**src/rtl/div_unit_pkg.sv**
```systemverilog
// Shared types and constants for the multi-cycle divider.
package div_unit_pkg;

  typedef enum logic [1:0] {
    StIdle   = 2'b00,
    StByZero = 2'b01,
    StOn     = 2'b10,
    StEnd    = 2'b11
  } div_state_e;

  localparam logic Stop   = 1'b1;
  localparam logic NoStop = 1'b0;

endpackage

```
**src/rtl/div_unit_if.sv**
```systemverilog
// EX-stage <-> divider handshake and operand/result bundle.
interface div_unit_if #(
  parameter int unsigned WIDTH = 32
) ();
  logic               start_i;
  logic               annul_i;
  logic               signed_i;
  logic [WIDTH-1:0]   dividend_i;
  logic [WIDTH-1:0]   divisor_i;
  logic [2*WIDTH-1:0] result_o;
  logic               ready_o;
  logic               stop_req_o;

  modport master (
    output start_i, annul_i, signed_i, dividend_i, divisor_i,
    input  result_o, ready_o, stop_req_o
  );

  modport slave (
    input  start_i, annul_i, signed_i, dividend_i, divisor_i,
    output result_o, ready_o, stop_req_o
  );
endinterface

```
**src/rtl/div_unit.sv**
```systemverilog
// Restoring signed/unsigned divider, one quotient bit per cycle; result = {remainder, quotient}.
module div_unit
  import div_unit_pkg::*;
#(
  parameter int unsigned WIDTH = 32
) (
  input  logic      clk,
  input  logic      rst_n,
  div_unit_if.slave div_io
);

  localparam int unsigned CntW = $clog2(WIDTH);

  typedef logic [WIDTH-1:0] word_t;

  div_state_e         state_q;
  logic [CntW-1:0]    cnt_q;
  word_t              rem_q, quo_q, dvs_q;
  logic               sq_q, sr_q;
  logic               ready_q;
  logic [2*WIDTH-1:0] result_q;

  word_t              dvd_abs, dvs_abs;
  logic               dvd_neg, dvs_neg;
  logic [2*WIDTH:0]   partial;
  logic [WIDTH:0]     diff;
  word_t              rem_d, quo_d, rem_fin, quo_fin;

  // Magnitudes wrap modulo 2^WIDTH, so the most negative value maps to itself.
  assign dvd_neg = div_io.signed_i & div_io.dividend_i[WIDTH-1];
  assign dvs_neg = div_io.signed_i & div_io.divisor_i[WIDTH-1];
  assign dvd_abs = dvd_neg ? word_t'(-div_io.dividend_i) : div_io.dividend_i;
  assign dvs_abs = dvs_neg ? word_t'(-div_io.divisor_i) : div_io.divisor_i;

  // Extra carry bit keeps the shifted remainder exact when it exceeds 2^(WIDTH-1).
  always_comb begin
    partial = {1'b0, rem_q, quo_q} << 1;
    diff    = partial[2*WIDTH:WIDTH] - {1'b0, dvs_q};
    if (!diff[WIDTH]) begin
      rem_d = diff[WIDTH-1:0];
      quo_d = {partial[WIDTH-1:1], 1'b1};
    end else begin
      rem_d = partial[2*WIDTH-1:WIDTH];
      quo_d = partial[WIDTH-1:0];
    end
    quo_fin = sq_q ? word_t'(-quo_d) : quo_d;
    rem_fin = sr_q ? word_t'(-rem_d) : rem_d;
  end

  always_ff @(posedge clk or negedge rst_n) begin
    if (!rst_n) begin
      state_q  <= StIdle;
      cnt_q    <= '0;
      rem_q    <= '0;
      quo_q    <= '0;
      dvs_q    <= '0;
      sq_q     <= 1'b0;
      sr_q     <= 1'b0;
      ready_q  <= 1'b0;
      result_q <= '0;
    end else if (div_io.annul_i) begin
      state_q  <= StIdle;
      cnt_q    <= '0;
      ready_q  <= 1'b0;
      result_q <= '0;
    end else begin
      unique case (state_q)
        StIdle: begin
          if (div_io.start_i) begin
            if (div_io.divisor_i == '0) begin
              state_q <= StByZero;
            end else begin
              state_q <= StOn;
              cnt_q   <= '0;
              rem_q   <= '0;
              quo_q   <= dvd_abs;
              dvs_q   <= dvs_abs;
              sq_q    <= dvd_neg ^ dvs_neg;
              sr_q    <= dvd_neg;
            end
          end
        end
        StByZero: begin
          state_q  <= StEnd;
          ready_q  <= 1'b1;
          result_q <= '0;
        end
        StOn: begin
          rem_q <= rem_d;
          quo_q <= quo_d;
          cnt_q <= cnt_q + CntW'(1);
          if (cnt_q == CntW'(WIDTH - 1)) begin
            state_q  <= StEnd;
            ready_q  <= 1'b1;
            result_q <= {rem_fin, quo_fin};
          end
        end
        StEnd: begin
          if (!div_io.start_i) begin
            state_q  <= StIdle;
            ready_q  <= 1'b0;
            result_q <= '0;
          end
        end
        default: state_q <= StIdle;
      endcase
    end
  end

  assign div_io.result_o   = result_q;
  assign div_io.ready_o    = ready_q;
  assign div_io.stop_req_o = (div_io.start_i && !ready_q && !div_io.annul_i) ? Stop : NoStop;

endmodule

```
**src/flat_wrapper.sv**
```systemverilog
// flat-port wrapper written by rule: the top's interface ports become plain ports
module div_unit_flat import div_unit_pkg::*;
#(
  parameter int unsigned WIDTH = 32
)
  (clk, rst_n, div_io_start_i, div_io_annul_i, div_io_signed_i, div_io_dividend_i, div_io_divisor_i, div_io_result_o, div_io_ready_o, div_io_stop_req_o);
  div_unit_if #(.WIDTH(WIDTH)) div_io_i ();
  input  logic clk;
  input  logic rst_n;
  input wire logic [$bits(div_io_i.start_i)-1:0] div_io_start_i;
  input wire logic [$bits(div_io_i.annul_i)-1:0] div_io_annul_i;
  input wire logic [$bits(div_io_i.signed_i)-1:0] div_io_signed_i;
  input wire logic [$bits(div_io_i.dividend_i)-1:0] div_io_dividend_i;
  input wire logic [$bits(div_io_i.divisor_i)-1:0] div_io_divisor_i;
  output wire logic [$bits(div_io_i.result_o)-1:0] div_io_result_o;
  output wire logic [$bits(div_io_i.ready_o)-1:0] div_io_ready_o;
  output wire logic [$bits(div_io_i.stop_req_o)-1:0] div_io_stop_req_o;
  assign div_io_i.start_i = div_io_start_i;
  assign div_io_i.annul_i = div_io_annul_i;
  assign div_io_i.signed_i = div_io_signed_i;
  assign div_io_i.dividend_i = div_io_dividend_i;
  assign div_io_i.divisor_i = div_io_divisor_i;
  assign div_io_result_o = div_io_i.result_o;
  assign div_io_ready_o = div_io_i.ready_o;
  assign div_io_stop_req_o = div_io_i.stop_req_o;
  div_unit #(.WIDTH(WIDTH)) u_core (.clk(clk), .rst_n(rst_n), .div_io(div_io_i));
endmodule
```
**config.mk**
```make
export PLATFORM = asap7
export DESIGN_NAME = div_unit_flat
export DESIGN_NICKNAME = d
export VERILOG_FILES = /design/src/rtl/div_unit_pkg.sv /design/src/rtl/div_unit_if.sv /design/src/rtl/div_unit.sv /design/src/flat_wrapper.sv
export SDC_FILE = /design/constraint.sdc
export NUM_CORES = 1
export LEC_CHECK = 0
export BUFFER_PORTS_ARGS = -buffer_cell BUFx2_ASAP7_75t_R
export CAP_MARGIN = 20
export CORE_ASPECT_RATIO = 0.7
export CORE_MARGIN = 1
export CORE_UTILIZATION = 50
export CORNER = TC
export CTS_CLUSTER_DIAMETER = 8
export DETAILED_ROUTE_END_ITERATION = 16
export PLACE_DENSITY = 0.71
export SLEW_MARGIN = 15
export SYNTH_ARGS = -nofsm -noshare
export SYNTH_HDL_FRONTEND = slang
export SYNTH_SLANG_ARGS = --single-unit
```
**constraint.sdc**
```tcl
# times in ps, capacitances in fF
create_clock -name clk -period 782 [get_ports clk]
set_clock_uncertainty 15 [all_clocks]
set_input_delay 78.2 -clock clk [delete_from_list [all_inputs] [get_ports clk]]
set_output_delay 78.2 -clock clk [all_outputs]
set_load 0.5 [all_outputs]
```
**asap7_excerpts/config.mk**
```make
# Some lines of asap7/config.mk
# A value set with ?= is a default, which the design's own settings replace.
export DONT_USE_CELLS          = *x1p*_ASAP7* *xp*_ASAP7*
export DONT_USE_CELLS          += SDF* ICG*
export IO_PLACER_H             ?= M4
export IO_PLACER_V             ?= M5
export MIN_ROUTING_LAYER       ?= M2
export MIN_CLK_ROUTING_LAYER   ?= M4
export MAX_ROUTING_LAYER       ?= M7
```
**asap7_excerpts/tech.lef**
```lef
# Some lines of asap7/lef/asap7_tech_1x_201209.lef
LAYER M2
  TYPE ROUTING ;
  DIRECTION HORIZONTAL ;
  WIDTH 0.018 ;
  PITCH 0.045 0.036 ;
END M2
LAYER M3
  TYPE ROUTING ;
  DIRECTION VERTICAL ;
  PITCH 0.036 ;
  WIDTH 0.018 ;
END M3
LAYER M4
  TYPE ROUTING ;
  DIRECTION HORIZONTAL ;
  PITCH 0.048 ;
  WIDTH 0.024 ;
END M4
LAYER M5
  TYPE ROUTING ;
  DIRECTION VERTICAL ;
  PITCH 0.048 ;
  WIDTH 0.024 ;
END M5
LAYER M6
  TYPE ROUTING ;
  DIRECTION HORIZONTAL ;
  PITCH 0.064 ;
  WIDTH 0.032 ;
END M6
LAYER M7
  TYPE ROUTING ;
  DIRECTION VERTICAL ;
  PITCH 0.064 ;
  WIDTH 0.032 ;
  TYPE ROUTING ;
  DIRECTION VERTICAL ;
END M7
# Some lines of asap7/lef/asap7sc7p5t_28_R_1x_220121a.lef
SITE asap7sc7p5t
  CLASS CORE ;
  SIZE 0.054 BY 0.270 ;
END asap7sc7p5t
```
**asap7_excerpts/setRC.tcl**
```tcl
# Some lines of asap7/setRC.tcl
# kohm/um and fF/um, for estimates until the routed wires are extracted.
set_layer_rc -layer M2 -resistance 4.62311E-02 -capacitance 1.84542E-01
set_layer_rc -layer M3 -resistance 3.63251E-02 -capacitance 1.53955E-01
set_layer_rc -layer M4 -resistance 2.03083E-02 -capacitance 1.89434E-01
set_layer_rc -layer M5 -resistance 1.93005E-02 -capacitance 1.71593E-01
set_layer_rc -layer M6 -resistance 1.18619E-02 -capacitance 1.76146E-01
set_layer_rc -layer M7 -resistance 1.25311E-02 -capacitance 1.47030E-01
set_wire_rc -signal -resistance 3.23151E-02 -capacitance 1.73323E-01
set_wire_rc -clock -resistance 5.13971E-02 -capacitance 1.44549E-01
```
**asap7_excerpts/cells.lib**
```liberty
/* An excerpt, not the whole library; the values are those that the flow read. It holds, for a
   selection of cell families, the type with the most total area after synthesis (run 1). It also
   covers part of the worst setup path after synthesis (run 1). Some of that path's arcs have their
   delay table, in full. The other tables are samples, cut to their first index points. All files
   have the units and conditions of the first. Other cells, attributes and tables are omitted. */
/* asap7/lib/NLDM/asap7sc7p5t_OA_RVT_TT_nldm_211120.lib.gz */
library (asap7sc7p5t_OA_RVT_TT_nldm_211120) {
  delay_model : table_lookup;
  capacitive_load_unit (1,ff);
  leakage_power_unit : "1pW";
  time_unit : "1ps";
  voltage_unit : "1V";
  input_threshold_pct_fall : 50;
  input_threshold_pct_rise : 50;
  nom_temperature : 25;
  nom_voltage : 0.7;
  output_threshold_pct_fall : 50;
  output_threshold_pct_rise : 50;
  slew_lower_threshold_pct_fall : 10;
  slew_lower_threshold_pct_rise : 10;
  slew_upper_threshold_pct_fall : 90;
  slew_upper_threshold_pct_rise : 90;
  operating_conditions (PVT_0P7V_25C) {
    process : 1;
    temperature : 25;
    voltage : 0.7;
  }
  cell (OA21x2_ASAP7_75t_R) {
    area : 0.10206;
    leakage_power () {
      value : 177.822;
    }
    pin (Y) {
      direction : output;
      function : "(A1 * B) + (A2 * B)";
    }
    pin (A1) {
      direction : input;
      capacitance : 0.554684;
    }
    pin (A2) {
      direction : input;
      capacitance : 0.584891;
    }
    pin (B) {
      direction : input;
      capacitance : 0.572654;
    }
  }
}
/* asap7/lib/NLDM/asap7sc7p5t_SEQ_RVT_TT_nldm_220123.lib */
library (asap7sc7p5t_SEQ_RVT_TT_nldm_220123) {
  power_lut_template (passive_power_template_7x1) {
    variable_1 : input_transition_time;
  }
  cell (DFFASRHQNx1_ASAP7_75t_R) {
    area : 0.37908;
    leakage_power () {
      value : 288.555;
    }
    pin (QN) {
      direction : output;
      function : "IQN";
    }
    pin (CLK) {
      direction : input;
      capacitance : 0.462899;
      internal_power () {
        when : "(!D * !RESETN * !SETN * !QN)";
        rise_power (passive_power_template_7x1) {
          index_1 ("5, 10");
          values ( \
            "0.267014, 0.264108" \
          );
        }
      }
    }
    pin (D) {
      direction : input;
      capacitance : 0.561679;
    }
    pin (RESETN) {
      direction : input;
      capacitance : 0.73979;
    }
    pin (SETN) {
      direction : input;
      capacitance : 1.07945;
    }
    ff (IQN,IQNN) {
      clear : "!SETN";
      clocked_on : "CLK";
      next_state : "!D";
      preset : "!RESETN";
    }
  }
}
/* asap7/lib/NLDM/asap7sc7p5t_SIMPLE_RVT_TT_nldm_211120.lib.gz */
library (asap7sc7p5t_SIMPLE_RVT_TT_nldm_211120) {
  lu_table_template (delay_template_7x7_x1) {
    variable_1 : input_net_transition;
    variable_2 : total_output_net_capacitance;
  }
  power_lut_template (power_template_7x7_x1) {
    variable_1 : input_transition_time;
    variable_2 : total_output_net_capacitance;
  }
  cell (NAND2x1_ASAP7_75t_R) {
    area : 0.08748;
    leakage_power () {
      value : 91.2355;
    }
    pin (Y) {
      direction : output;
      function : "(!A) + (!B)";
      timing () {
        related_pin : "B";
        timing_sense : negative_unate;
        timing_type : combinational;
        cell_rise (delay_template_7x7_x1) {
          index_1 ("5, 10, 20, 40, 80, 160, 320");
          index_2 ("0.72, 1.44, 2.88, 5.76, 11.52, 23.04, 46.08");
          values ( \
            "8.419, 11.4826, 17.3441, 28.825, 51.5979, 97.0323, 187.847", \
            "10.162, 13.1686, 19.0423, 30.5922, 53.3917, 98.8044, 189.635", \
            "13.3084, 16.7799, 22.6515, 34.1504, 57.0868, 102.469, 193.251", \
            "17.7759, 22.5123, 29.8862, 41.8162, 64.6018, 110.272, 200.694", \
            "24.1527, 30.6965, 40.686, 55.8825, 79.3889, 124.63, 215.237", \
            "33.4962, 42.2914, 56.0224, 77.1194, 108.249, 155.287, 246.146", \
            "47.5216, 58.9688, 78.0247, 106.629, 149.89, 212.137, 307.112" \
          );
        }
      }
    }
    pin (A) {
      direction : input;
      capacitance : 0.990183;
    }
    pin (B) {
      direction : input;
      capacitance : 0.990331;
    }
  }
  cell (NOR2x1_ASAP7_75t_R) {
    area : 0.08748;
    pin (Y) {
      direction : output;
      function : "(!A * !B)";
      timing () {
        related_pin : "B";
        timing_sense : negative_unate;
        timing_type : combinational;
        cell_fall (delay_template_7x7_x1) {
          index_1 ("5, 10, 20, 40, 80, 160, 320");
          index_2 ("0.72, 1.44, 2.88, 5.76, 11.52, 23.04, 46.08");
          values ( \
            "7.43746, 9.9339, 14.7059, 24.0768, 42.7838, 80.1094, 154.764", \
            "9.06089, 11.5417, 16.4448, 25.7787, 44.5342, 81.8424, 156.466", \
            "11.6821, 14.8341, 19.867, 29.299, 48.0189, 85.2409, 159.968", \
            "15.2783, 19.5744, 26.2043, 36.3938, 55.0684, 92.5107, 166.811", \
            "20.1884, 25.9605, 35.1044, 48.7026, 69.7167, 107.044, 181.205", \
            "26.9752, 34.8514, 47.2917, 66.0905, 94.0984, 135.964, 210.14", \
            "36.3657, 47.0843, 63.6853, 89.4632, 127.108, 184.665, 268.804" \
          );
        }
      }
    }
    pin (A) {
      direction : input;
      capacitance : 1.00136;
    }
    pin (B) {
      direction : input;
      capacitance : 1.01718;
    }
  }
  cell (OR2x2_ASAP7_75t_R) {
    area : 0.08748;
    pin (Y) {
      direction : output;
      function : "(A) + (B)";
      timing () {
        related_pin : "B";
        timing_sense : positive_unate;
        timing_type : combinational;
        cell_fall (delay_template_7x7_x1) {
          index_1 ("5, 10, 20, 40, 80, 160, 320");
          index_2 ("1.44, 2.88, 5.76, 11.52, 23.04, 46.08, 92.16");
          values ( \
            "22.7402, 26.1801, 31.8515, 41.8772, 60.9155, 98.477, 173.418", \
            "24.0987, 27.5225, 33.2169, 43.2571, 62.3079, 99.8879, 174.817", \
            "27.3217, 30.7461, 36.4453, 46.491, 65.5452, 103.114, 178.033", \
            "33.2661, 36.7419, 42.4701, 52.54, 71.5134, 109.112, 184.046", \
            "41.655, 45.286, 51.1951, 61.4608, 80.6826, 118.15, 193.069", \
            "53.1033, 57.0376, 63.2255, 73.6393, 92.5639, 130.781, 205.428", \
            "68.0405, 72.4828, 79.3239, 90.0236, 109.318, 146.76, 221.716" \
          );
        }
      }
    }
    pin (A) {
      direction : input;
      capacitance : 0.506717;
    }
    pin (B) {
      direction : input;
      capacitance : 0.520764;
    }
  }
  cell (XNOR2x2_ASAP7_75t_R) {
    area : 0.16038;
    leakage_power () {
      value : 236.537;
    }
    pin (Y) {
      direction : output;
      function : "(A * B) + (!A * !B)";
      internal_power () {
        related_pin : "B";
        when : "!A";
        rise_power (power_template_7x7_x1) {
          index_1 ("5, 10");
          index_2 ("1.44, 2.88");
          values ( \
            "0.489691, 0.497529", \
            "0.485732, 0.493245" \
          );
        }
      }
    }
    pin (A) {
      direction : input;
      capacitance : 0.972655;
    }
    pin (B) {
      direction : input;
      capacitance : 0.940348;
    }
  }
}
```
# The excerpt's cells in the synthesized netlist (run 1)
# synth_cells_by_type
cell_type	count	total_area_um2
DFFASRHQNx1	170	64.444
XNOR2x2	95	15.236
NAND2x1	145	12.685
OA21x2	91	9.287
OR2x2	38	3.324
NOR2x1	16	1.400
types not in the excerpt (34)	943	98.065
all cells	1498	204.441

# Cell delays on the worst setup path before layout (run 1)
# Ideal clock, no wire load.
# synth_path_start
kind	in2reg
input_arrival_ps	78.2
# synth_arcs
cell_type	pins	edge_in_out	in_slew_ps	load_cap_fF	cell_delay_ps	out_arrival_ps
OR5x1	E to Y	fall to fall	0.0	2.66	55.0	133.2
OR4x1	D to Y	fall to fall	30.0	3.67	54.9	188.2
OR5x1	D to Y	fall to fall	33.8	1.47	55.0	243.2
OR2x2	B to Y	fall to fall	22.0	2.66	30.8	274.0
OR4x1	D to Y	fall to fall	15.4	2.11	45.8	319.8
OR5x1	E to Y	fall to fall	23.7	2.09	56.8	376.6
OR3x1	C to Y	fall to fall	26.2	4.30	46.9	423.5
OR3x1	B to Y	fall to fall	35.2	2.18	41.1	464.6
NAND2x1	B to Y	fall to rise	21.9	0.57	13.0	477.6
AO21x1	A2 to Y	rise to rise	12.9	2.11	25.3	502.9
NOR2x1	B to Y	rise to fall	23.4	1.25	14.7	517.6
BUFx3	A to Y	fall to fall	14.9	5.03	25.2	542.8
BUFx4f	A to Y	fall to fall	16.0	6.78	25.4	568.2
OA211x2	C to Y	fall to fall	16.0	1.13	39.9	608.0
AOI21x1	B to Y	fall to rise	14.5	0.56	12.5	620.5
# synth_path_end
arrival_time_ps	620.5
required_ps	741.2
path_slack_ps	120.7

==> results.toml, run 1 <==
[finish]
num-fill-cells = 2086
nets = 1822
stdcell_count = 1889
drive_above_1_share_pct = 39.38
area_growth_pct = 12.14
design_area_um2 = 229.3
diodes = 0

[setup_path]
max_stage_delay_ps = 85
critPathSlowestCell = "DFFASRHQNx1"
r2r_end = "u_core.div_io.result_o[63]"
reg2reg_slack_ps = 46
cp-end-kind = "flop"
worstPathArrival_ps = 780
crit_buf_inv = 0
startpoint = "u_core.quo_q[31]"
crit_family = "simple AND/OR/NAND/NOR gates"
crit_type = "reg2reg"
cp_max_fo = 23
cp.required_ps = 826
r2r_cells = 15
r2r-start = "u_core.quo_q[31]"
crit_path_start_kind = "flop"
crit_chain = "AND2x2 > FAx1 > MAJx2 > MAJx2 > AO21x1 > NAND2x1 > AND2x2 > OA21x2 > XNOR2x2 > AO221x1 > AND4x1 > AND3x1 > AND5x1 > OA211x2 > AO221x1"

[floorplanning]
die-area_um2 = 495.0
core-area_um2 = 404.1
die_h_um = 18.92
fp.dieW_um = 26.17
initial_core_util_pct = 50.60
std_cell_rows = 62
io_pins = 135

[yosys]
ys_types = 40
synth_most_common_cell = "DFFASRHQNx1"
yosys.area.top_type = "DFFASRHQNx1"
yosys-top-cells-area = "DFFASRHQNx1 (32%), XNOR2x2 (7.5%), NAND2x1 (6.2%), XOR2x2 (6.0%), OA21x2 (4.5%)"
synth.top_cells.by_count = "DFFASRHQNx1 (170), NAND2x1 (145), INVx1 (117)"
synth_flop_cell = "DFFASRHQNx1"
syn_area_per_cell_um2 = 0.1365
syn_area_um2 = 204.4
ys_seq_area_share_pct = 31.52
syn_inst = 1498
yosysWarnings = 1
ys_ff_latch = 170
synthArstFlopShare_pct = 100.0
netlist.area_leader.share_pct = 31.52

[global_route]
grt_max_degree = 134
grt_first_pass_wirelength_um = 7504
grt_usage_pct = 11.85
globalRoute.totalOverflow = 0
grt_pass1_vias = 13480

[sta]
maxSlewHeadroom_pct = 31.14
min_period_ps = 736.2
rsz0062_at_grt = "false"
fin_setup_tns_ps = 0
setup_viol = 0
tightest_slew_ps = 220.3
slew_violations = 0
hold_violations = 0
clock.fmax_mhz = 1358
post-route-period-util_pct = 94.14
finalWorstSetupSlack_ps = 45.82

[power_and_ir_drop]
combPwrFrac_pct = 62.5
p_leak_nw = 173.4
switching_share_pct = 43.39
p_clk_share_pct = 15.4
seq_power_share_pct = 22.1
power_density_nw_per_um2 = 8507
peakVddDrop_mv = 3.947
internal_power_w = 0.001104
switchingPower_w = 0.0008462

[route]
drtPass1Iterations = 4
wl_um = 4913
m2Wirelength_um = 2023
remaining_drc_errors = 0
dr_total_vias = 15920
m3WireLength_um = 2135
wl_per_cell_um = 2.601
via_per_inst = 8.429
ant_nets = 0
dr_wl_m4_um = 636
drt_iter0_drc = 410

[clock_network]
cts_root_buf = "BUFx8"
cts_setup_buffers = 0
clk_latency_ps = 83
cts_tree = "done"
cts_resized = 0
numClockSinks = 170
cts_buffers = 17
htreeDepth = 4
clk_pin_slew_worst_paths_ps = 15
clockBufferDepth = 2

[placed_design]
post-dp-hpwl_um = 3726
placed_cells = 1855
port_buffers = 134
dp_worst_setup_slack_ps = 51.58
placed_area_um2 = 220.9
gp_congestion = 0.6006

[outcome]
status = "finished, final reports clean"

[worst_hold_path]
hold_class = "in2async"

[flow_run]
maxCapViolCount = 0
## metal layers
| metal | track usage [%] | up-vias | share of wire (%) |
|---|---|---|---|
| M1 | - | 5662 | - |
| M2 | 32.97 | 8881 | 41 |
| M3 | 20.26 | 1248 | 43 |
| M4 | 3.236 | 131 | 13 |
| M5 | 2.374 | 0 | 2.4 |
| M6 | 0 | 0 | 0 |
| M7 | 0 | - | 0 |
## metrics by stage
stage | power [W] | utilization, % | hold slack [ps]
4_1_cts | 0.001937 | 56.63 | 0.9893
6_report | 0.001950 | 56.74 | 0.2790
2_1_floorplan | 0.001467 | - | 40.01
3_3_place_gp | 0.001626 | 54.66 | 42.23
5_1_grt | 0.002009 | 56.74 | 1.872
3_5_place_dp | 0.001636 | 54.66 | 42.72
## worst max path at each step
stage / to / slack [ps] / cells after the start
3_3_place_gp: u_core.quo_q[21] / 58 / 15
5_1_grt: u_core.div_io.result_o[63] / 33 / 15
4_1_cts: u_core.div_io.result_o[63] / 56 / 15
2_1_floorplan: u_core.quo_q[16] / 121 / 15
6_report: u_core.div_io.result_o[63] / 46 / 15
3_5_place_dp: u_core.quo_q[24] / 52 / 15
## what timing repair did
action                                 CTS  global route
endpoints found under the hold margin   37             0
setup endpoints to repair                0             0
hold buffers                             1             0
## placed cells by master, fill, tap and decap left out, drive strengths merged, types with 4 or more instances in the layout
cell       synthesis  layout
BUF               90     174
DFFASRHQN        170     170
TIEHI              1     170
NAND2            145     145
INV              117     128
XNOR2             95      95
AND2              92      92
OA21              91      91
AO21              89      89
XOR2              76      76
AO32              72      72
OA211             64      64
AOI21             53      53
AND3              49      49
OR3               48      48
OR2               38      38
OAI21             27      27
OAI22             25      25
AND4              22      22
MAJ               18      18
NOR2              16      16
OR4               13      13
AO31              12      12
AO211             11      11
AND5              11      11
AO22              10      10
NAND3             10      10
AO221              9       9
OR5                6       6
NOR3               4       4
## logic make-up (layout without fill, tap and decap cells)
logic type | after synthesis | after routing | share of synthesized area (%)
AOI/OAI and AO/OA | 476 | 476 | 27.60
xor gates and xnor gates | 171 | 171 | 13.41
adders and majority gates | 19 | 19 | 1.255
buffers and inverters | 207 | 305 | 5.770
DFF | 170 | 170 | 31.52
other | 1 | 170 | 0.02139
and+or+nand+nor | 454 | 454 | 20.42
## power groups by stage
stage               Clock [W]  Sequential, W  Combinational (W)
CTS                  0.000301       0.000430            0.00121
global placement            0       0.000433            0.00119
finish               0.000299       0.000432            0.00122
floorplan                   0       0.000399            0.00107
detailed placement          0       0.000434            0.00120
global route         0.000309       0.000437            0.00126
## cell type report
type                    count  area, µm²  area share (%)
clock buffers              18      5.511           2.404
clock inverters            14      2.362           1.030
inverters                 117      5.132           2.239
multi-input cells        1120      128.2           55.90
flip-flops and latches    170      64.44           28.11
well taps                 124      3.616           1.577
tie cells                 170      7.436           3.243
repair buffers            156      12.60           5.495
## flip-flops by register name, indices dropped and copies added, names as in the netlist
signal,flops
u_core.rem_q,32
u_core.cnt_q,5
u_core.div_io.ready_o,1
u_core.div_io.result_o,64
u_core.sq_q,1
u_core.sr_q,1
u_core.quo_q,32
u_core.dvs_q,32
u_core.state_q,2
No activity file was read; power rests on OpenSTA's default activity.
==> run 2, diff against run 1 <==
clock period = 950 ps   (was 782 ps; I/O delays follow)
==> results.toml, run 2 (synthesis gave the netlist of run 1 again) <==
[global_route]
grt_max_degree = 65
busiest_layer = "M2"
gr-usage-m2_pct = 32.58
globalRoute.totalOverflow = 0
grt_pass1_vias = 13630
grt_first_pass_wirelength_um = 7508
use_m3_pct = 20.69
m4_usage_pct = 3.150
grt_usage_pct = 11.86

[setup_path]
r2r_end = "u_core.div_io.result_o[63]"
crit_path_start_kind = "flop"
reg2reg_slack_ps = 179
crit_chain = "INVx1 > AND2x2 > FAx1 > MAJx2 > MAJx2 > AO21x1 > NAND2x1 > AND2x2 > OA21x2 > XNOR2x2 > AO221x1 > AND4x1 > AND3x1 > AND5x1 > OA211x2 > AO221x1"
r2r-start = "u_core.dvs_q[0]"
max_stage_delay_ps = 89
startpoint = "u_core.dvs_q[0]"
cp.required_ps = 994
critPathSlowestCell = "XNOR2x2"
crit_type = "reg2reg"
cp-end-kind = "flop"
r2r_cells = 16
worstPathArrival_ps = 815
cp_max_fo = 31

[finish]
diodes = 0
drive_above_1_share_pct = 39.07
largest_reg_flops = 64
num-fill-cells = 2090
layout_common_cells = "DFFASRHQNx1 (170), TIEHIx1 (170), NAND2x1 (145), BUFx2 (133), INVx1 (116)"
nets = 1813
area_growth_pct = 11.80

[route]
ant_nets = 0
via_per_inst = 8.399
wl_um = 4886
remaining_drc_errors = 0
wl_per_cell_um = 2.599
dr_total_vias = 15790
drtPass1Iterations = 4
drt_iter0_drc = 500

[clock_network]
numClockSinks = 170
htreeDepth = 4
clk_latency_ps = 84
postCtsHoldBufs = 0
cts_root_buf = "BUFx8"
clk_pin_slew_worst_paths_ps = 16
clockBufferDepth = 2
cts_buffers = 17
cts_setup_buffers = 0
cts_tree = "done"
cts_resized = 0

[sta]
clock.fmax_mhz = 1297
slew_violations = 0
hold_violations = 0
tightest_slew_ps = 229.7
min_period_ps = 770.8
rsz0062_at_grt = "false"
maxSlewHeadroom_pct = 28.20
setup_viol = 0
post-route-period-util_pct = 81.14
fin_setup_tns_ps = 0

[floorplanning]
core-area_um2 = 404.1
initial_core_util_pct = 50.60
std_cell_rows = 62
die_h_um = 18.92
die-area_um2 = 495.0
fp.dieW_um = 26.17
io_pins = 135

[flow_run]
maxCapViolCount = 0

[placed_design]
post-dp-hpwl_um = 3748
port_buffers = 134
gp_congestion = 0.5960

[worst_hold_path]
hold_class = "in2async"

[outcome]
status = "finished, final reports clean"

[power_and_ir_drop]
peakVddDrop_mv = 3.176
power.total_w = 0.001595
power_density_nw_per_um2 = 6979
p_leak_nw = 169.9
[run 2: changes by cell type in the layout (fill, tap and decap cells not counted), moves of 2 or more]
| cell | previous run | this run |
|---|---|---|
| BUFx10 | 2 | 0 |
| BUFx24 | 2 | 0 |
| BUFx3 | 17 | 12 |
| CKINVDCx5p33 | 0 | 2 |
| CKINVDCx6p67 | 1 | 4 |
| INVx6 | 6 | 3 |
| INVx8 | 3 | 0 |
[run 2: how the worst max path moves through the flow]
stage,end,slack [ps]
2_1_floorplan,u_core.quo_q[16],272
6_report,u_core.div_io.result_o[63],179
3_3_place_gp,u_core.quo_q[31],146
4_1_cts,u_core.div_io.result_o[63],190
5_1_grt,u_core.div_io.result_o[63],161
3_5_place_dp,u_core.quo_q[27],137
[run 2: cell type report]
class	instances	area (µm²)	area share, %
Multi-Input combinational cell	1120	128.2	56.07
Inverter	117	5.132	2.245
Clock buffer	17	5.307	2.322
Tap cell	124	3.616	1.582
Clock inverter	15	3.455	1.512
Timing Repair Buffer	147	11.01	4.816
Tie cell	170	7.436	3.253
Sequential cell	170	64.44	28.20
[run 2: critical path, delay by kind of cell (launching register included)]
family | cells | cell delay [ps]
and+or+nand+nor | 6 | 233
AOI/OAI and AO/OA | 5 | 189
adders and majority gates | 3 | 96
xor gates and xnor gates | 1 | 89
DFF | 1 | 88
buffers and inverters | 1 | 22
[run 2: report_power, final]
part	switching [W]	total (W)	internal (W)
sequential	0.0000897	0.000354	0.000264
clock	0.000111	0.000243	0.000132
combinational	0.000494	0.000998	0.000505
[run 2: through the flow]
step           worst slack (ps)  cells  util [%]  instance area (µm²)  hold slack (ps)
3_5_place_dp              137.2   1848     54.39                219.8            42.40
4_1_cts                   189.9   1880     56.56                228.6            17.27
6_report                  179.2   1880     56.56                228.6            12.56
3_3_place_gp              146.1   1848     54.39                219.8            42.02
2_1_floorplan             271.9   1667         -                211.8            40.01
5_1_grt                   160.8   1880     56.56                228.6            15.95
[run 2: layer usage]
| layer | share of wire (%) | vias to the layer above | wire length [µm] |
|---|---|---|---|
| M1 | - | 5644 | - |
| M2 | 40 | 8781 | 1951 |
| M3 | 44 | 1240 | 2158 |
| M4 | 14 | 126 | 666 |
| M5 | 2.2 | 0 | 109 |
| M6 | 0 | 0 | 0 |
| M7 | 0 | - | 0 |
==> run 3, diff against run 2 <==
ABC_AREA = 1   (was unset)
PLACE_DENSITY = 0.7   (was 0.71)
clock period = 780 ps   (was 950 ps; I/O delays follow)
==> results.toml, run 3 <==
[floorplanning]
fp.dieW_um = 26.96
die-area_um2 = 524.8
std_cell_rows = 64
initial_core_util_pct = 50.67
die_h_um = 19.47
io_pins = 135
core-area_um2 = 430.2

[finish]
area_growth_pct = 11.35
diodes = 0
largest_reg_flops = 64
num-fill-cells = 2329
regArea_um2 = 64.44
layout_common_cells = "INVx1 (249), NOR2x1 (249), NAND2x1 (172), DFFASRHQNx1 (170), TIEHIx1 (170)"
multi_input_area_um2 = 136.8
nets = 2118
drive_above_1_share_pct = 21.59
stdcell_count = 2189

[yosys]
ys_seq_area_share_pct = 29.56
synthArstFlopShare_pct = 100.0
syn_inst = 1774
yosysWarnings = 1
ys_types = 39
netlist.area_leader.share_pct = 29.56
ys_ff_latch = 170
synth.top_cells.by_count = "INVx1 (249), NOR2x1 (249), NAND2x1 (172)"
synth_flop_cell = "DFFASRHQNx1"
syn_area_per_cell_um2 = 0.1229
syn_area_um2 = 218.0
yosys-top-cells-area = "DFFASRHQNx1 (30%), NOR2x1 (10%), NAND2x1 (6.9%), AOI21x1 (6.5%), XOR2x2 (6.3%)"
yosys.area.top_type = "DFFASRHQNx1"

[setup_path]
r2r_end = "u_core.div_io.result_o[52]"
crit_path_start_kind = "flop"
cp.required_ps = 822
r2r-start = "u_core.quo_q[31]"
r2r_cells = 20
cp_max_fo = 15
crit_family = "simple AND/OR/NAND/NOR gates"
crit_chain = "INVx1 > NOR2x1 > FAx1 > INVx1 > NOR2x1 > OAI21x1 > OAI21x1 > NAND2x1 > AOI21x1 > OAI21x1 > BUFx3 > AOI21x1 > NOR2x1 > NOR2x1 > NAND2x2 > OAI21x1 > NAND2x2 > NOR2x1 > AND2x2 > OAI22x1"
worstPathArrival_ps = 702
cp-end-kind = "flop"
crit_type = "reg2reg"
critPathSlowestCell = "DFFASRHQNx1"
critPathMostFrequentCell = "NOR2x1"
max_stage_delay_ps = 69
crit_buf_inv = 3
reg2reg_slack_ps = 120

[sta]
fin_setup_tns_ps = 0
maxSlewHeadroom_pct = 24.41
post-route-period-util_pct = 84.59
slew_violations = 0
clock.fmax_mhz = 1516
setup_viol = 0
rsz0062_at_grt = "false"
min_period_ps = 659.8
tightest_slew_ps = 241.9
hold_violations = 0

[route]
wl_um = 5242
drtPass1Iterations = 4
remaining_drc_errors = 0
dr_wl_m4_um = 679
dr_total_vias = 16590
wl_per_cell_um = 2.395
m2Wirelength_um = 2298
drt_iter0_drc = 371
ant_nets = 0
m3WireLength_um = 2138
via_per_inst = 7.579

[outcome]
status = "finished, final reports clean"

[worst_hold_path]
min_from = "div_io_dividend_i[25]"
hold_class = "in2reg"
hold_depth = 3
min_to = "u_core.quo_q[25]"

[global_route]
grt_max_degree = 114
grt_pass1_vias = 14320
globalRoute.totalOverflow = 0
grt_usage_pct = 12.00
grt_first_pass_wirelength_um = 7932

[clock_network]
htreeDepth = 4
clk_latency_ps = 89
clk_pin_slew_worst_paths_ps = 15
cts_setup_buffers = 0
clockBufferDepth = 2
cts_buffers = 17
cts_root_buf = "BUFx8"
cts_tree = "done"
numClockSinks = 170

[flow_run]
maxCapViolCount = 0

[placed_design]
post-dp-hpwl_um = 4206
port_buffers = 134
gp_congestion = 0.6145
placed_cells = 2155
## run 3: cell count changes after synthesis, sizes merged, moves of 23 or more
cell   before  now
OAI21      27  116
BUF        90   67
AND2       92   69
AOI21      53  122
INV       117  252
XNOR2      95   29
OR2        38    5
OA211      64    1
NAND2     145  179
AO32       72   20
NOR2       16  257
AO21       89  152
OA21       91   42
## run 3: layout make-up
cell class | instances | area share (%)
Multi-Input combinational cell | 1284 | 56.36
Sequential cell | 170 | 26.55
Timing Repair Buffer | 153 | 4.805
Inverter | 252 | 4.559
Tie cell | 170 | 3.063
Clock buffer | 20 | 2.427
Tap cell | 128 | 1.538
Clock inverter | 12 | 0.7028
## run 3: cells by family after synthesis
logic type                 Yosys count  share of synthesized area, %
AOI/OAI and AO/OA                  544                         27.89
buffers and inverters              319                         7.665
adders and majority gates            1                       0.09364
and+or+nand+nor                    623                         26.23
xor gates and xnor gates           116                         8.541
DFF                                170                         29.56
other                                1                       0.02007
## run 3: what timing repair did
| item | CTS | global route |
|---|---|---|
| resized for setup | 0 | 0 |
| hold endpoints to repair | 6 | 0 |
| hold buffers | 2 | 0 |
## run 3: worst max path at each step
stage | from | end | slack (ps) | cells past startpoint
after floorplan | u_core.quo_q[31] | u_core.div_io.result_o[59] | 226 | 20
after global placement | div_io_divisor_i[0] | u_core.quo_q[17] | 132 | 16
after detailed placement | div_io_divisor_i[0] | u_core.quo_q[17] | 122 | 16
after CTS | u_core.quo_q[31] | u_core.div_io.result_o[52] | 112 | 20
after global routing | u_core.quo_q[31] | u_core.div_io.result_o[50] | 91 | 20
final | u_core.quo_q[31] | u_core.div_io.result_o[52] | 120 | 20
## run 3: routing by layer
layer  share of wire, %  global-route usage (%)
M2                   44                   34.14
M3                   41                   19.38
M6                    0                       0
M5                  2.4                   2.639
M7                    0                       0
M4                   13                   3.330
## run 3: stage by stage
step	util [%]	area (µm²)	hold WS, ps	setup slack [ps]
after detailed placement	54.63	235.0	41.99	121.7
final	56.43	242.7	14.42	120.2
after floorplan	-	225.4	39.77	226.3
after global routing	56.43	242.7	9.773	91.39
after global placement	54.63	235.0	41.91	131.7
after CTS	56.43	242.7	6.239	111.7
## run 3: worst reg2reg max path, stage delays in order (launching register included)
cell	delay [ps]
DFFASRHQNx1	69
INVx1	28
NOR2x1	20
FAx1	36
INVx1	28
NOR2x1	18
OAI21x1	15
OAI21x1	22
NAND2x1	19
AOI21x1	16
OAI21x1	49
BUFx3	56
AOI21x1	27
NOR2x1	31
NOR2x1	33
NAND2x2	29
OAI21x1	28
NAND2x2	35
NOR2x1	21
AND2x2	26
OAI22x1	12
Power of run 3 is left out: the tool's default activity adds up to more than one toggle a clock period on the data nets, which glitch-free logic cannot reach.
